`src/rtl/sdrio_pkg.sv`:
```
// Shared definitions for the x1 SDR IO serializer/deserializer pair.
// Training defaults are also used by the serializer's pattern generator.
package sdrio_pkg;

  localparam int unsigned SDRIO_RATIO = 4;
  localparam logic [3:0] SDRIO_TRAIN_PATTERN = 4'b1100;
  localparam int unsigned SDRIO_LOCK_CNT = 8;
  localparam int unsigned SDRIO_MAX_SLIPS = 8;

  typedef enum logic [2:0] {
    StIdle,
    StCheck,
    StSlip,
    StWait,
    StLocked,
    StFail
  } sdrio_rx_state_t;

endpackage

```
`src/rtl/sdrio_deser_core.sv`:
```
// Serial-to-parallel datapath: shift register, phase counter with slip hold,
// post-slip blanking and word capture.
module sdrio_deser_core #(
  parameter int unsigned Ratio = 4
) (
  input  logic             clk_i,
  input  logic             rst_ni,
  input  logic             rxd_i,
  input  logic             slip_i,
  output logic [Ratio-1:0] q_o,
  output logic             q_valid_o,
  output logic             slip_ack_o,
  output logic             blank_busy_o
);

  localparam int unsigned PhW = $clog2(Ratio);
  localparam logic [PhW-1:0] PhLast = PhW'(Ratio - 1);

  logic [Ratio-1:0] sr_q, sr_d;
  logic [PhW-1:0]   ph_q, ph_d;
  logic [Ratio-1:0] q_q, q_d;
  logic             valid_q, valid_d;
  logic [1:0]       blank_q, blank_d;
  logic             slip_go, capture;

  always_comb begin
    slip_go = slip_i && (blank_q == 2'd0);
    // A slip holds the phase, so it can never coincide with a capture.
    capture = (ph_q == PhLast) && !slip_go;
    sr_d    = {rxd_i, sr_q[Ratio-1:1]};
    ph_d    = slip_go ? ph_q : ph_q + PhW'(1);
    q_d     = capture ? sr_d : q_q;
    valid_d = capture;
    blank_d = blank_q;
    if (slip_go) begin
      blank_d = 2'd2;
    end else if (capture && (blank_q != 2'd0)) begin
      blank_d = blank_q - 2'd1;
    end
  end

  always_ff @(posedge clk_i or negedge rst_ni) begin
    if (!rst_ni) begin
      sr_q    <= '0;
      ph_q    <= '0;
      q_q     <= '0;
      valid_q <= 1'b0;
      blank_q <= 2'd0;
    end else begin
      sr_q    <= sr_d;
      ph_q    <= ph_d;
      q_q     <= q_d;
      valid_q <= valid_d;
      blank_q <= blank_d;
    end
  end

  assign q_o          = q_q;
  assign q_valid_o    = valid_q;
  assign slip_ack_o   = slip_go;
  assign blank_busy_o = (blank_q != 2'd0);

endmodule

```
`src/rtl/sdrio_deser_x1.sv`:
```
// x1 SDR receive deserializer: datapath core plus word-alignment training FSM
// and manual bitslip arbitration.
module sdrio_deser_x1
  import sdrio_pkg::*;
#(
  parameter int unsigned       RATIO         = SDRIO_RATIO,
  parameter logic [RATIO-1:0]  TRAIN_PATTERN = SDRIO_TRAIN_PATTERN,
  parameter int unsigned       LOCK_CNT      = SDRIO_LOCK_CNT,
  parameter int unsigned       MAX_SLIPS     = SDRIO_MAX_SLIPS
) (
  input  logic             geclk_il,
  input  logic             rst_n,
  input  logic             rxd_in,
  input  logic             align_il,
  input  logic             train_en,
  output logic [RATIO-1:0] q_0,
  output logic             q_valid,
  output logic             locked,
  output logic             align_err,
  output logic [1:0]       slip_cnt
);

  localparam int unsigned MatchW = $clog2(LOCK_CNT + 1);
  localparam int unsigned TryW   = $clog2(MAX_SLIPS + 1);
  localparam logic [MatchW-1:0] MatchMax = MatchW'(LOCK_CNT);
  localparam logic [TryW-1:0]   TryMax   = TryW'(MAX_SLIPS);

  sdrio_rx_state_t   state_q, state_d;
  logic [MatchW-1:0] match_q, match_d;
  logic [TryW-1:0]   try_q, try_d;
  logic [1:0]        slip_cnt_q, slip_cnt_d;
  logic              fsm_slip, manual_slip, slip_ack, blank_busy;

  sdrio_deser_core #(
    .Ratio(RATIO)
  ) u_core (
    .clk_i       (geclk_il),
    .rst_ni      (rst_n),
    .rxd_i       (rxd_in),
    .slip_i      (fsm_slip || manual_slip),
    .q_o         (q_0),
    .q_valid_o   (q_valid),
    .slip_ack_o  (slip_ack),
    .blank_busy_o(blank_busy)
  );

  // train_en has priority: a manual request in the cycle training starts is dropped.
  assign manual_slip = (state_q == StIdle) && !train_en && align_il;

  always_comb begin
    state_d    = state_q;
    match_d    = match_q;
    try_d      = try_q;
    fsm_slip   = 1'b0;
    slip_cnt_d = slip_ack ? slip_cnt_q + 2'd1 : slip_cnt_q;
    if (!train_en) begin
      state_d = StIdle;
    end else begin
      unique case (state_q)
        StIdle: begin
          state_d = StCheck;
          match_d = '0;
          try_d   = '0;
        end
        StCheck: begin
          if (q_valid) begin
            if (q_0 == TRAIN_PATTERN) begin
              if (match_q != MatchMax) match_d = match_q + MatchW'(1);
              if (match_d == MatchMax) state_d = StLocked;
            end else begin
              match_d = '0;
              state_d = (try_q == TryMax) ? StFail : StSlip;
            end
          end
        end
        StSlip: begin
          fsm_slip = 1'b1;
          if (try_q != TryMax) try_d = try_q + TryW'(1);
          state_d = StWait;
        end
        StWait: begin
          if (!blank_busy) state_d = StCheck;
        end
        StLocked, StFail: ;
        default: state_d = StIdle;
      endcase
    end
  end

  always_ff @(posedge geclk_il or negedge rst_n) begin
    if (!rst_n) begin
      state_q    <= StIdle;
      match_q    <= '0;
      try_q      <= '0;
      slip_cnt_q <= 2'd0;
    end else begin
      state_q    <= state_d;
      match_q    <= match_d;
      try_q      <= try_d;
      slip_cnt_q <= slip_cnt_d;
    end
  end

  assign locked    = (state_q == StLocked);
  assign align_err = (state_q == StFail);
  assign slip_cnt  = slip_cnt_q;

endmodule

```
`config.mk`:
```
export PLATFORM = asap7
export DESIGN_NAME = sdrio_deser_x1
export DESIGN_NICKNAME = d
export VERILOG_FILES = /design/src/rtl/sdrio_pkg.sv /design/src/rtl/sdrio_deser_core.sv /design/src/rtl/sdrio_deser_x1.sv
export SDC_FILE = /design/constraint.sdc
export NUM_CORES = 1
export LEC_CHECK = 0
export BUFFER_PORTS_ARGS = -buffer_cell BUFx2_ASAP7_75t_R
export CAP_MARGIN = 20
export CELL_PAD_IN_SITES_DETAIL_PLACEMENT = 0
export CELL_PAD_IN_SITES_GLOBAL_PLACEMENT = 2
export CORE_UTILIZATION = 39
export CORNER = TC
export CTS_BUF_LIST = BUFx4_ASAP7_75t_R
export CTS_CLUSTER_SIZE = 10
export DETAILED_ROUTE_END_ITERATION = 10
export GPL_TIMING_DRIVEN = 0
export HOLD_SLACK_MARGIN = 5.0
export PLACE_DENSITY = 0.81
export RECOVER_POWER = 50
export SYNTH_ARGS = -nofsm -noshare
export SYNTH_HDL_FRONTEND = slang
export SYNTH_SLANG_ARGS = --single-unit
```
`constraint.sdc`:
```
# times in ps, capacitances in fF
create_clock -name geclk_il -period 480 [get_ports geclk_il]
set_input_delay 96 -clock geclk_il [delete_from_list [all_inputs] [get_ports geclk_il]]
set_output_delay 96 -clock geclk_il [all_outputs]
set_load 5 [all_outputs]
```
## Word level (Yosys, flattened, before mapping)

Cells that the tools add are included.
Widths: inputs -> output; s select.

- Input bits: 5
- Output and inout bits: 9
- Word-level logic and storage cells: 70
- Bits in registers: 26

- Reduce and logical (&&, ||, !) cells: 18
- Add/sub/neg operators: 5
- Mux-type cells: 21
- Eq/ne operators: 17

Operator list:

| kind | count |
|---|---|
| $mux 4 | 8 |
| $mux 3 | 6 |
| $pmux 4 s2 | 2 |
| $pmux 3 s5 | 1 |
| $eq 4x4->1 const B | 3 |
| $ne 4x4->1 const B | 3 |
| $add 4x1->4 const B | 2 |
| $reduce_bool 2->1 | 4 |
| $eq 3x2->1 const B | 2 |
| $eq 3x3->1 const B | 2 |
| $reduce_and 3->1 | 2 |
| $logic_and 1x1->1 | 5 |
| $add 2x1->2 const B | 2 |
| $mux 2 | 2 |
| $ne 2x2->1 const B | 2 |
| $reduce_and 4->1 | 1 |
| $eq 3x1->1 const B | 1 |
| $logic_not 3->1 | 1 |
| $ne 3x2->1 const B | 1 |
| $ne 3x3->1 const B | 1 |
| $eq 2x2->1 const B | 1 |
| $logic_not 1->1 | 2 |
| $logic_not 2->1 | 1 |
| $mux 1 | 2 |
| 4 further kinds | 4 |

## Longest topological paths before layout

Gate-level depths: netlist of run 1.

- Depth after elaboration: 12
- Mapped depth: 6

## Cells and area by module

A second synthesis of run 1 with hierarchy kept.

- Cell total of the unflattened synthesis: 136
- Area total of the unflattened synthesis: 19.741 um^2

By module, submodules not included:

| module | cells an instance | sequential area each (um^2) | instances | area an instance (um^2) |
|---|---|---|---|---|
| sdrio_deser_x1 | 94 | 4.928 | 1 | 12.466 |
| sdrio_deser_core | 42 | 4.549 | 1 | 7.275 |

## Least setup slack after synthesis of run 1

Ideal clock, no wire load.

- Path kind: reg2reg
- Start: register state_q[2]
- End: register state_q[0]
- Library setup time: 24.2 ps
- Setup slack: 209.6 ps
- Data required time: 455.8 ps
- Clock period less this slack: 270.4 ps
- Arrival time: 246.2 ps
- Cell stages (with the launch flop): 6
- Cell sequence: DFFASRHQNx1 -> INVx2 -> OR5x1 -> OR3x2 -> OA211x2 -> NOR3x2

- Word-level cells in the longest chain between the ends: 4

RTL lines:

| what | line | text |
|---|---|---|
| from (decl) | sdrio_deser_x1.sv:28 | `sdrio_rx_state_t state_q, state_d;` |
| from (signal assigned) | sdrio_deser_x1.sv:92 | `state_q <= StIdle;` |
| from (signal assigned) | sdrio_deser_x1.sv:97 | `state_q <= state_d;` |
| $eq 3x3->1 | sdrio_deser_x1.sv:59 | `unique case (state_q)` |
| $reduce_or 2->1 | sdrio_deser_x1.sv:59 |  |
| $pmux 3 s5 / $ne 2x2->1 (equally long branches) | - |  |
| $mux 3 / $reduce_and 4->1 (equally long branches) | - |  |

Parallel ways exist; a longest one is shown, timed or not.
A chain may end at the register's enable or synchronous reset.

## Worst setup path after layout of run 1

- Start: register state_q[2]
- End: output port locked

- Word-level cells in the longest chain between the ends: 1

RTL lines:

| what | line | text |
|---|---|---|
| $eq 3x3->1 | sdrio_deser_x1.sv:104 | `assign locked = (state_q == StLocked);` |
| to (decl) | sdrio_deser_x1.sv:18 | `output logic locked,` |

No other way between the ends.

==> results.cfg, run 1 <==
[outcome]
outcome = complete, no violations

[route]
vias = 1312
ant_nets = 0
finalWirelength_um = 319
drt_iter0_markers = 16
wl_per_cell_um = 1.424
via_per_inst = 5.857
first_pass_iters = 2
drc = 0

[critical_path]
rrSetupSlack_ps = 193
cp_data_arrival_time_ps = 249
crit_required_ps = 384
worstSetupEndpointType = primary output
slowest_stage = DFFASRHQNx1
critPathMaxStageDelay_ps = 88
crit_path_frequent_cell = BUFx2
crit_buf_inv = 3
crit_chain = INVx2 > AND3x1 > BUFx2 > BUFx2
startpoint_type = flip-flop
cp_max_fo = 7
crit_type = reg -> out
cp_top_family = flip-flops

[die]
core_area_um2 = 47.39
die_h_um = 9.051
start_util_pct = 40.92
dieArea_um2 = 81.92
die_x_um = 9.051
ios = 14
num_rows = 25

[placement]
place.port_buffers = 13
hpwl_um = 242.3
gp_congestion = 0.5038

[timing]
whs_ps = 39.21
setup-tns-final_ps = 0
fin_skew_ps = 3.554
finalSetupViolations = 0
fin_crit_sh_pct = 71.86
hold_viol = 0
relSlewSlack_pct = 66.10
max_slew.worst_pin.slew_ps = 108.5
drv_slew = 0
fin_crit_ps = 344.9
rsz0062_at_grt = false
clock.fmax_mhz = 2899

[layout]
antenna_cells = 0
num-nets-final = 180
area_growth_pct = 19.70
final_util_pct = 48.98
drive_above_1_share_pct = 31.03

[job]
drv_cap = 0

[clock_tree]
postCtsSetupRepairBufs = 0
postCtsHoldBufs = 0
insertion_delay_ps = 54
ctsResizeCount = 0
numClockSinks = 25
htreeDepth = 1
cts_tree = built
path_clk_slew_ps = 27
cts_buffers = 3
cts_root_buffer = BUFx4
ctsLongestPathBuffers = 2

[logic_synthesis]
synth_warnings = 1
yosysMostFrequentCell = DFFASRHQNx1
ys_top_cells_by_count = DFFASRHQNx1, INVx1, OA21x2
async_flop_share_pct = 100.0
syn_inst = 133
synth_cell_types = 30
netlist_area_um2 = 19.39
synth_top_area_share_pct = 48.87
netlist.top_cell.by_area = DFFASRHQNx1
yosys-top-cells-area = DFFASRHQNx1, OA21x2, INVx1
ys_seq_area_share_pct = 48.87
synth_ff_type = DFFASRHQNx1
synth_seq_cells = 25
syn_avg_cell_area_um2 = 0.1458

[grt]
grt_first_pass_wirelength_um = 558
grt.overflow.total = 0
grt_max_degree = 26
grt_util_all_layers_pct = 5.401
grt_pass1_vias = 1276

[power]
p_per_area_mw_per_mm2 = 11190
leakage_nw = 14.87
ir_worst_vdd_v = 0.001963

[worst_hold_path]
hp-class = in -> reg
==> per-layer routing <==
layer  global-route usage [%]  up-vias  wire length [µm]
M1                          -      504                 -
M2                      12.95      753               139
M3                      10.27       47               151
M4                      1.448        8                22
M5                      1.786        0                 7
M6                          0        0                 0
M7                          0        -                 0
==> worst register-to-register path: cells and delay by family, from the launching register on <==
family,cells,stage delay [ps]
DFF,1,86
buffers and inverters,1,25
and+or+nand+nor,3,114
AOI/OAI and AO/OA,1,46
==> sequential cells by signal (all words and copies together), names as in the netlist <==
signal,cells
u_core.q_valid_o,1
state_q,3
try_q,4
slip_cnt,2
u_core.sr_q,3
match_q,4
u_core.ph_q,2
u_core.blank_q,2
u_core.q_o,4
==> metrics by stage <==
step           std cells  instance area (µm²)  worst slack (ps)  total power, mW
2_1_floorplan        157                20.44             209.6           0.2092
3_3_place_gp         220                22.85             182.4           0.2307
3_5_place_dp         220                22.85             183.9           0.2318
4_1_cts              224                23.21             134.9           0.2617
5_1_grt              224                23.21             126.1           0.2707
6_report             224                23.21             135.1           0.2598
==> cells in the final DEF (no fill, tap or decap), drive strengths merged, types with 2 or more instances in the layout <==
master | synthesis | final
AOI21 | 4 | 4
OAI22 | 3 | 3
AND2 | 5 | 5
AND4 | 6 | 6
OA211 | 3 | 3
DFFASRHQN | 25 | 25
OR4 | 2 | 2
TIEHI | 1 | 25
AO21 | 4 | 4
AND3 | 8 | 8
INV | 21 | 22
NOR2 | 6 | 6
XNOR2 | 2 | 2
OA21 | 10 | 10
OR2 | 5 | 5
NAND2 | 7 | 7
OR3 | 8 | 8
BUF | 4 | 20
OAI21 | 3 | 3
==> worst paths after layout <==
kind                                          startpoint                       end  depth (start not counted)
worst max-delay path              state_q[2]$_DFFE_PN0P_                    locked                          4
worst min-delay path                              rxd_in  u_core.sr_q[3]$_DFF_PN0_                          1
worst max register to register    state_q[2]$_DFFE_PN0P_    state_q[0]$_DFFE_PN0P_                          5
worst min register to register  u_core.sr_q[3]$_DFF_PN0_  u_core.sr_q[2]$_DFF_PN0_                          1
max in group asynchronous                          rst_n      try_q[0]$_DFFE_PN0P_                          1
min in group asynchronous                          rst_n    match_q[0]$_DFFE_PN0P_                          1
==> area by class of cell <==
type,instances,area [µm²]
Clock buffer,3,0.3062
Inverter,21,0.9477
Timing Repair Buffer,13,0.9477
Multi-Input combinational cell,82,8.617
Tap cell,50,1.458
Fill cell,273,24.17
Sequential cell,25,9.477
Tie cell,25,1.094
Buffer,4,0.3062
Clock inverter,1,0.05832
==> report_power, final <==
part	total, mW	switching [mW]	internal [mW]
Sequential	0.0959	0.0178	0.0781
Combinational	0.133	0.0723	0.0611
Clock	0.0305	0.0186	0.0120
==> cell families after synthesis <==
group | after synthesis | share of synthesized area (%)
flops | 25 | 48.87
buf+inv | 25 | 6.466
other cells | 1 | 0.2256
compound gates | 30 | 17.52
xor+xnor | 3 | 2.481
simple gates | 49 | 24.44
Note: power is estimated with default switching activity, not from simulation.
==> run 2, diff against run 1 <==
==> constraint.sdc (replaced) <==
# times in ps, capacitances in fF
create_clock -name geclk_il -period 321 [get_ports geclk_il]
set_input_delay 64.2 -clock geclk_il [delete_from_list [all_inputs] [get_ports geclk_il]]
set_output_delay 64.2 -clock geclk_il [all_outputs]
set_load 5 [all_outputs]
==> run 2 against run 1 <==
Global-route usage stayed put. Highest routed layer unchanged. First-iteration DRC count up 31%. Sequential share of layout area shrank 0.15 points. Sequential power grew 49%. Largest power group unchanged. Setup slack worse by 120 ps. Non-clock buffer count up 1. Critical path depth unchanged.
==> results.cfg, run 2 (same netlist as run 1, synthesis figures left out) <==
[route]
drc = 0
wl_per_cell_um = 1.436
first_pass_iters = 2
vias = 1305
drt_iter0_markers = 21
finalWirelength_um = 323
ant_nets = 0
via_per_inst = 5.800

[grt]
grt_pass1_vias = 1276
grt_util_all_layers_pct = 5.401
grt_max_degree = 26
grt.overflow.total = 0
grt_first_pass_wirelength_um = 558

[job]
drv_cap = 0

[die]
core_area_um2 = 47.39
start_util_pct = 40.92
die_x_um = 9.051
num_rows = 25
ios = 14
dieArea_um2 = 81.92
die_h_um = 9.051

[timing]
fin_crit_ps = 310.0
max_slew.worst_pin.slew_ps = 108.4
clock.fmax_mhz = 3226
drv_slew = 0
setup-tns-final_ps = 0
rsz0062_at_grt = false
setup_ws_ps = 11.02
fin_skew_ps = 3.611
hold_viol = 0
fin_crit_sh_pct = 96.57
finalSetupViolations = 0
relSlewSlack_pct = 66.11

[placement]
gp_congestion = 0.5038
dpl.cell_count = 220
place.port_buffers = 13
dpl_worst_slack_ps = 32.76
hpwl_um = 242.3

[clock_tree]
cts_buffers = 3
ctsResizeCount = 0
postCtsHoldBufs = 0
ctsLongestPathBuffers = 2
numClockSinks = 25
insertion_delay_ps = 54
path_clk_slew_ps = 27
postCtsSetupRepairBufs = 0
htreeDepth = 1
cts_tree = built
cts_root_buffer = BUFx4

[power]
ir_worst_vdd_v = 0.002937
leakage_nw = 15.07
p_per_area_mw_per_mm2 = 16710

[critical_path]
startpoint_type = flip-flop
r2r_cells = 5
cp_data_arrival_time_ps = 246
crit_required_ps = 257
worstSetupEndpointType = primary output
cp_max_fo = 10
r2r_start = u_core.q_o[2]$_DFFE_PN0P_
crit_type = reg -> out
startpoint = state_q[1]$_DFFE_PN0P_

[worst_hold_path]
hp-class = in -> reg
hp-start = rxd_in
hold_depth = 1

[layout]
final_util_pct = 49.17
antenna_cells = 0
final_cell_mix = DFFASRHQNx1, TIEHIx1, INVx1
area_growth_pct = 20.15
fillCellCount = 274
num-nets-final = 181
drive_above_1_share_pct = 31.43
fin_cells = 225

[outcome]
outcome = complete, no violations
run 2: cell count changes in the layout (fill, tap and decap cells not counted):
cell,change
BUFx3,+1
run 2: area by class of cell:
class	instances	area, µm²	area share [%]
multi-input cells	82	8.617	36.98
tie cells	25	1.094	4.693
clock inverters	1	0.05832	0.2503
plain buffers	4	0.3062	1.314
well taps	50	1.458	6.258
flip-flops and latches	25	9.477	40.68
repair buffers	14	1.035	4.443
inverters	21	0.9477	4.068
clock buffers	3	0.3062	1.314
run 2: worst paths after layout:
check	endpoint	slack, ps
setup / recovery	locked	11
min in group asynchronous	match_q[0]$_DFFE_PN0P_	22
setup reg to reg	state_q[0]$_DFFE_PN0P_	52
hold / removal	u_core.sr_q[3]$_DFF_PN0_	7
hold reg to reg	u_core.sr_q[2]$_DFF_PN0_	48
max in group asynchronous	try_q[0]$_DFFE_PN0P_	272
run 2: stage by stage:
step	instance area (µm²)	power [mW]	hold WS (ps)
floorplan	20.44	0.3128	43.04
global placement	22.85	0.3450	48.97
detailed placement	22.85	0.3467	49.41
CTS	23.21	0.3913	7.373
global route	23.30	0.4052	5.043
finish	23.30	0.3892	7.397
run 2: power breakdown:
group	leakage, nW	total, mW	switching, mW	internal, mW
Combinational	10.5	0.201	0.109	0.0917
Sequential	4.12	0.143	0.0261	0.117
Clock	0.409	0.0456	0.0277	0.0179
Total	15.1	0.389	0.163	0.226
run 2: routing by layer:
layer	up-vias	routed length [µm]	track usage, %
M7	-	0	0
M1	506	-	-
M2	746	137	12.95
M4	8	23	1.448
M6	0	0	0
M5	0	7	1.786
M3	45	155	10.27
run 2: worst max-delay path: stages (launching register included):
cell and delay [ps]:
DFFASRHQNx1 70, BUFx2 40, AND3x1 29, BUFx2 23
BUFx2 29
==> run 3, diff against run 2 <==
--- a/config.mk
+++ b/config.mk
@@ -9,15 +9,16 @@
 export CAP_MARGIN = 20
 export CELL_PAD_IN_SITES_DETAIL_PLACEMENT = 0
 export CELL_PAD_IN_SITES_GLOBAL_PLACEMENT = 2
-export CORE_UTILIZATION = 39
+export CORE_UTILIZATION = 37
 export CORNER = TC
 export CTS_BUF_LIST = BUFx4_ASAP7_75t_R
-export CTS_CLUSTER_SIZE = 10
+export CTS_CLUSTER_SIZE = 12
 export DETAILED_ROUTE_END_ITERATION = 10
 export GPL_TIMING_DRIVEN = 0
 export HOLD_SLACK_MARGIN = 5.0
 export PLACE_DENSITY = 0.81
 export RECOVER_POWER = 50
+export SKIP_LAST_GASP = 1
 export SYNTH_ARGS = -nofsm -noshare
 export SYNTH_HDL_FRONTEND = slang
 export SYNTH_SLANG_ARGS = --single-unit
==> constraint.sdc (replaced) <==
# times in ps, capacitances in fF
create_clock -name geclk_il -period 270 [get_ports geclk_il]
set_input_delay 54 -clock geclk_il [delete_from_list [all_inputs] [get_ports geclk_il]]
set_output_delay 54 -clock geclk_il [all_outputs]
set_load 5 [all_outputs]
==> run 3 against run 2 <==
Sequential share of layout area shrank 1.5 points. Utilization shrank 1.2 points. Sequential cell count is the same. Power grew 24%. Sequential power grew 17%. Highest routed layer unchanged. Die area grew 4.2%. Global-route usage shrank 0.37 points. Clock-buffer cell count is the same. Largest power group unchanged. Critical path depth is the same. Setup slack lost 10 ps. Clock skew grew 0.36 ps.
==> results.cfg, run 3 (same netlist as run 1, synthesis figures left out) <==
[grt]
grt_first_pass_wirelength_um = 550
grt_pass1_vias = 1221
grt_util_all_layers_pct = 5.028
grt_max_degree = 26
grt.overflow.total = 0

[critical_path]
timing.rr.end = state_q[0]$_DFFE_PN0P_
cp_max_fo = 6
crit_required_ps = 216
rrSetupSlack_ps = 7
startpoint = state_q[1]$_DFFE_PN0P_
r2r_start = state_q[1]$_DFFE_PN0P_
r2r_cells = 6
cp_data_arrival_time_ps = 215
worstSetupEndpointType = primary output
startpoint_type = flip-flop
crit_type = reg -> out

[layout]
antenna_cells = 0
fillCellCount = 267
area_growth_pct = 24.66
fin_cells = 234
final_util_pct = 47.95
num-nets-final = 188
final_cell_mix = DFFASRHQNx1, TIEHIx1, INVx1
drive_above_1_share_pct = 34.62

[timing]
finalSetupViolations = 0
setup-tns-final_ps = 0
drv_slew = 0
fin_crit_sh_pct = 99.63
max_slew.worst_pin.slew_ps = 112.8
hold_viol = 0
fin_skew_ps = 3.976
rsz0062_at_grt = true
clock.fmax_mhz = 3717
fin_crit_ps = 269.0
relSlewSlack_pct = 64.74

[clock_tree]
ctsLongestPathBuffers = 2
numClockSinks = 25
cts_root_buffer = BUFx4
cts_buffers = 3
insertion_delay_ps = 55
path_clk_slew_ps = 28
cts_tree = built
htreeDepth = 1

[route]
route.m4.wl_um = 21
finalWirelength_um = 339
via_per_inst = 5.795
drt_iter0_markers = 16
drt-m2-wl_um = 133
drc = 0
ant_nets = 0
vias = 1356
first_pass_iters = 4
m3_wirelength_um = 172
wl_per_cell_um = 1.449

[power]
ir_worst_vdd_v = 0.003178
leakage_nw = 16.79
p_per_area_mw_per_mm2 = 19960

[job]
drv_cap = 0

[die]
start_util_pct = 38.46
die_h_um = 9.239
dieArea_um2 = 85.36
die_x_um = 9.239
core_area_um2 = 50.42
ios = 14
num_rows = 26

[worst_hold_path]
hp-class = in -> async

[placement]
dpl.cell_count = 222
gp_congestion = 0.5386
place.port_buffers = 13
hpwl_um = 249.3

[outcome]
outcome = complete, no violations
[run 3: cell count changes in the layout (fill, tap and decap cells not counted), sizes merged]
| cell | change |
|---|---|
| BUF | +7 |
[run 3: stage by stage]
step                hold slack, ps  setup slack [ps]  power [mW]  instance area (µm²)
global placement             49.09            -16.55      0.4096                22.91
detailed placement           49.57            -16.54      0.4114                22.91
finish                       9.644            0.9923      0.4826                24.17
global route                 11.95            -3.745      0.5009                24.17
CTS                          12.76            -23.85      0.4696                23.53
floorplan                    32.84             1.279      0.3709                20.44
[run 3: cell type report]
| class | instances | area [µm²] | area share [%] |
|---|---|---|---|
| Tap cell | 52 | 1.516 | 6.273 |
| Buffer | 3 | 0.3062 | 1.267 |
| Inverter | 21 | 0.9477 | 3.920 |
| Multi-Input combinational cell | 82 | 8.631 | 35.71 |
| Sequential cell | 25 | 9.477 | 39.20 |
| Clock buffer | 3 | 0.3062 | 1.267 |
| Timing Repair Buffer | 22 | 1.837 | 7.600 |
| Clock inverter | 1 | 0.05832 | 0.2413 |
| Tie cell | 25 | 1.094 | 4.524 |
[run 3: worst max path at each step]
stage / endpoint / depth (start not counted)
after global placement: state_q[0]$_DFFE_PN0P_ / 5
final: align_err / 4
after global routing: align_err / 4
after CTS: locked / 4
after floorplan: state_q[0]$_DFFE_PN0P_ / 5
after detailed placement: state_q[0]$_DFFE_PN0P_ / 5
[run 3: where the power goes]
group	internal, mW	switching (mW)	total [mW]	leakage (nW)
Clock	0.0213	0.0338	0.0551	0.409
Sequential	0.139	0.0289	0.168	4.12
Combinational	0.124	0.136	0.260	12.3
[run 3: layer usage]
metal	share of wire, %	GRT usage (%)
M7	0	0
M6	0	0
M5	2.9	2.086
M4	6.2	1.379
M3	51	10.01
M2	39	11.02
[run 3: what timing repair did]
action | CTS | global route
setup buffers | 2 | 6
gates resized for setup | 1 | 5
setup endpoints to repair | 3 | 3
hold endpoints to repair | 1 | 0
hold buffers | 1 | 0
pin swaps | 0 | 3
[run 3: critical path: stages (launching register included)]
cell and delay [ps]:
DFFASRHQNx1 71, BUFx6f 24, BUFx6f 17, AND3x1 25
BUFx3 24
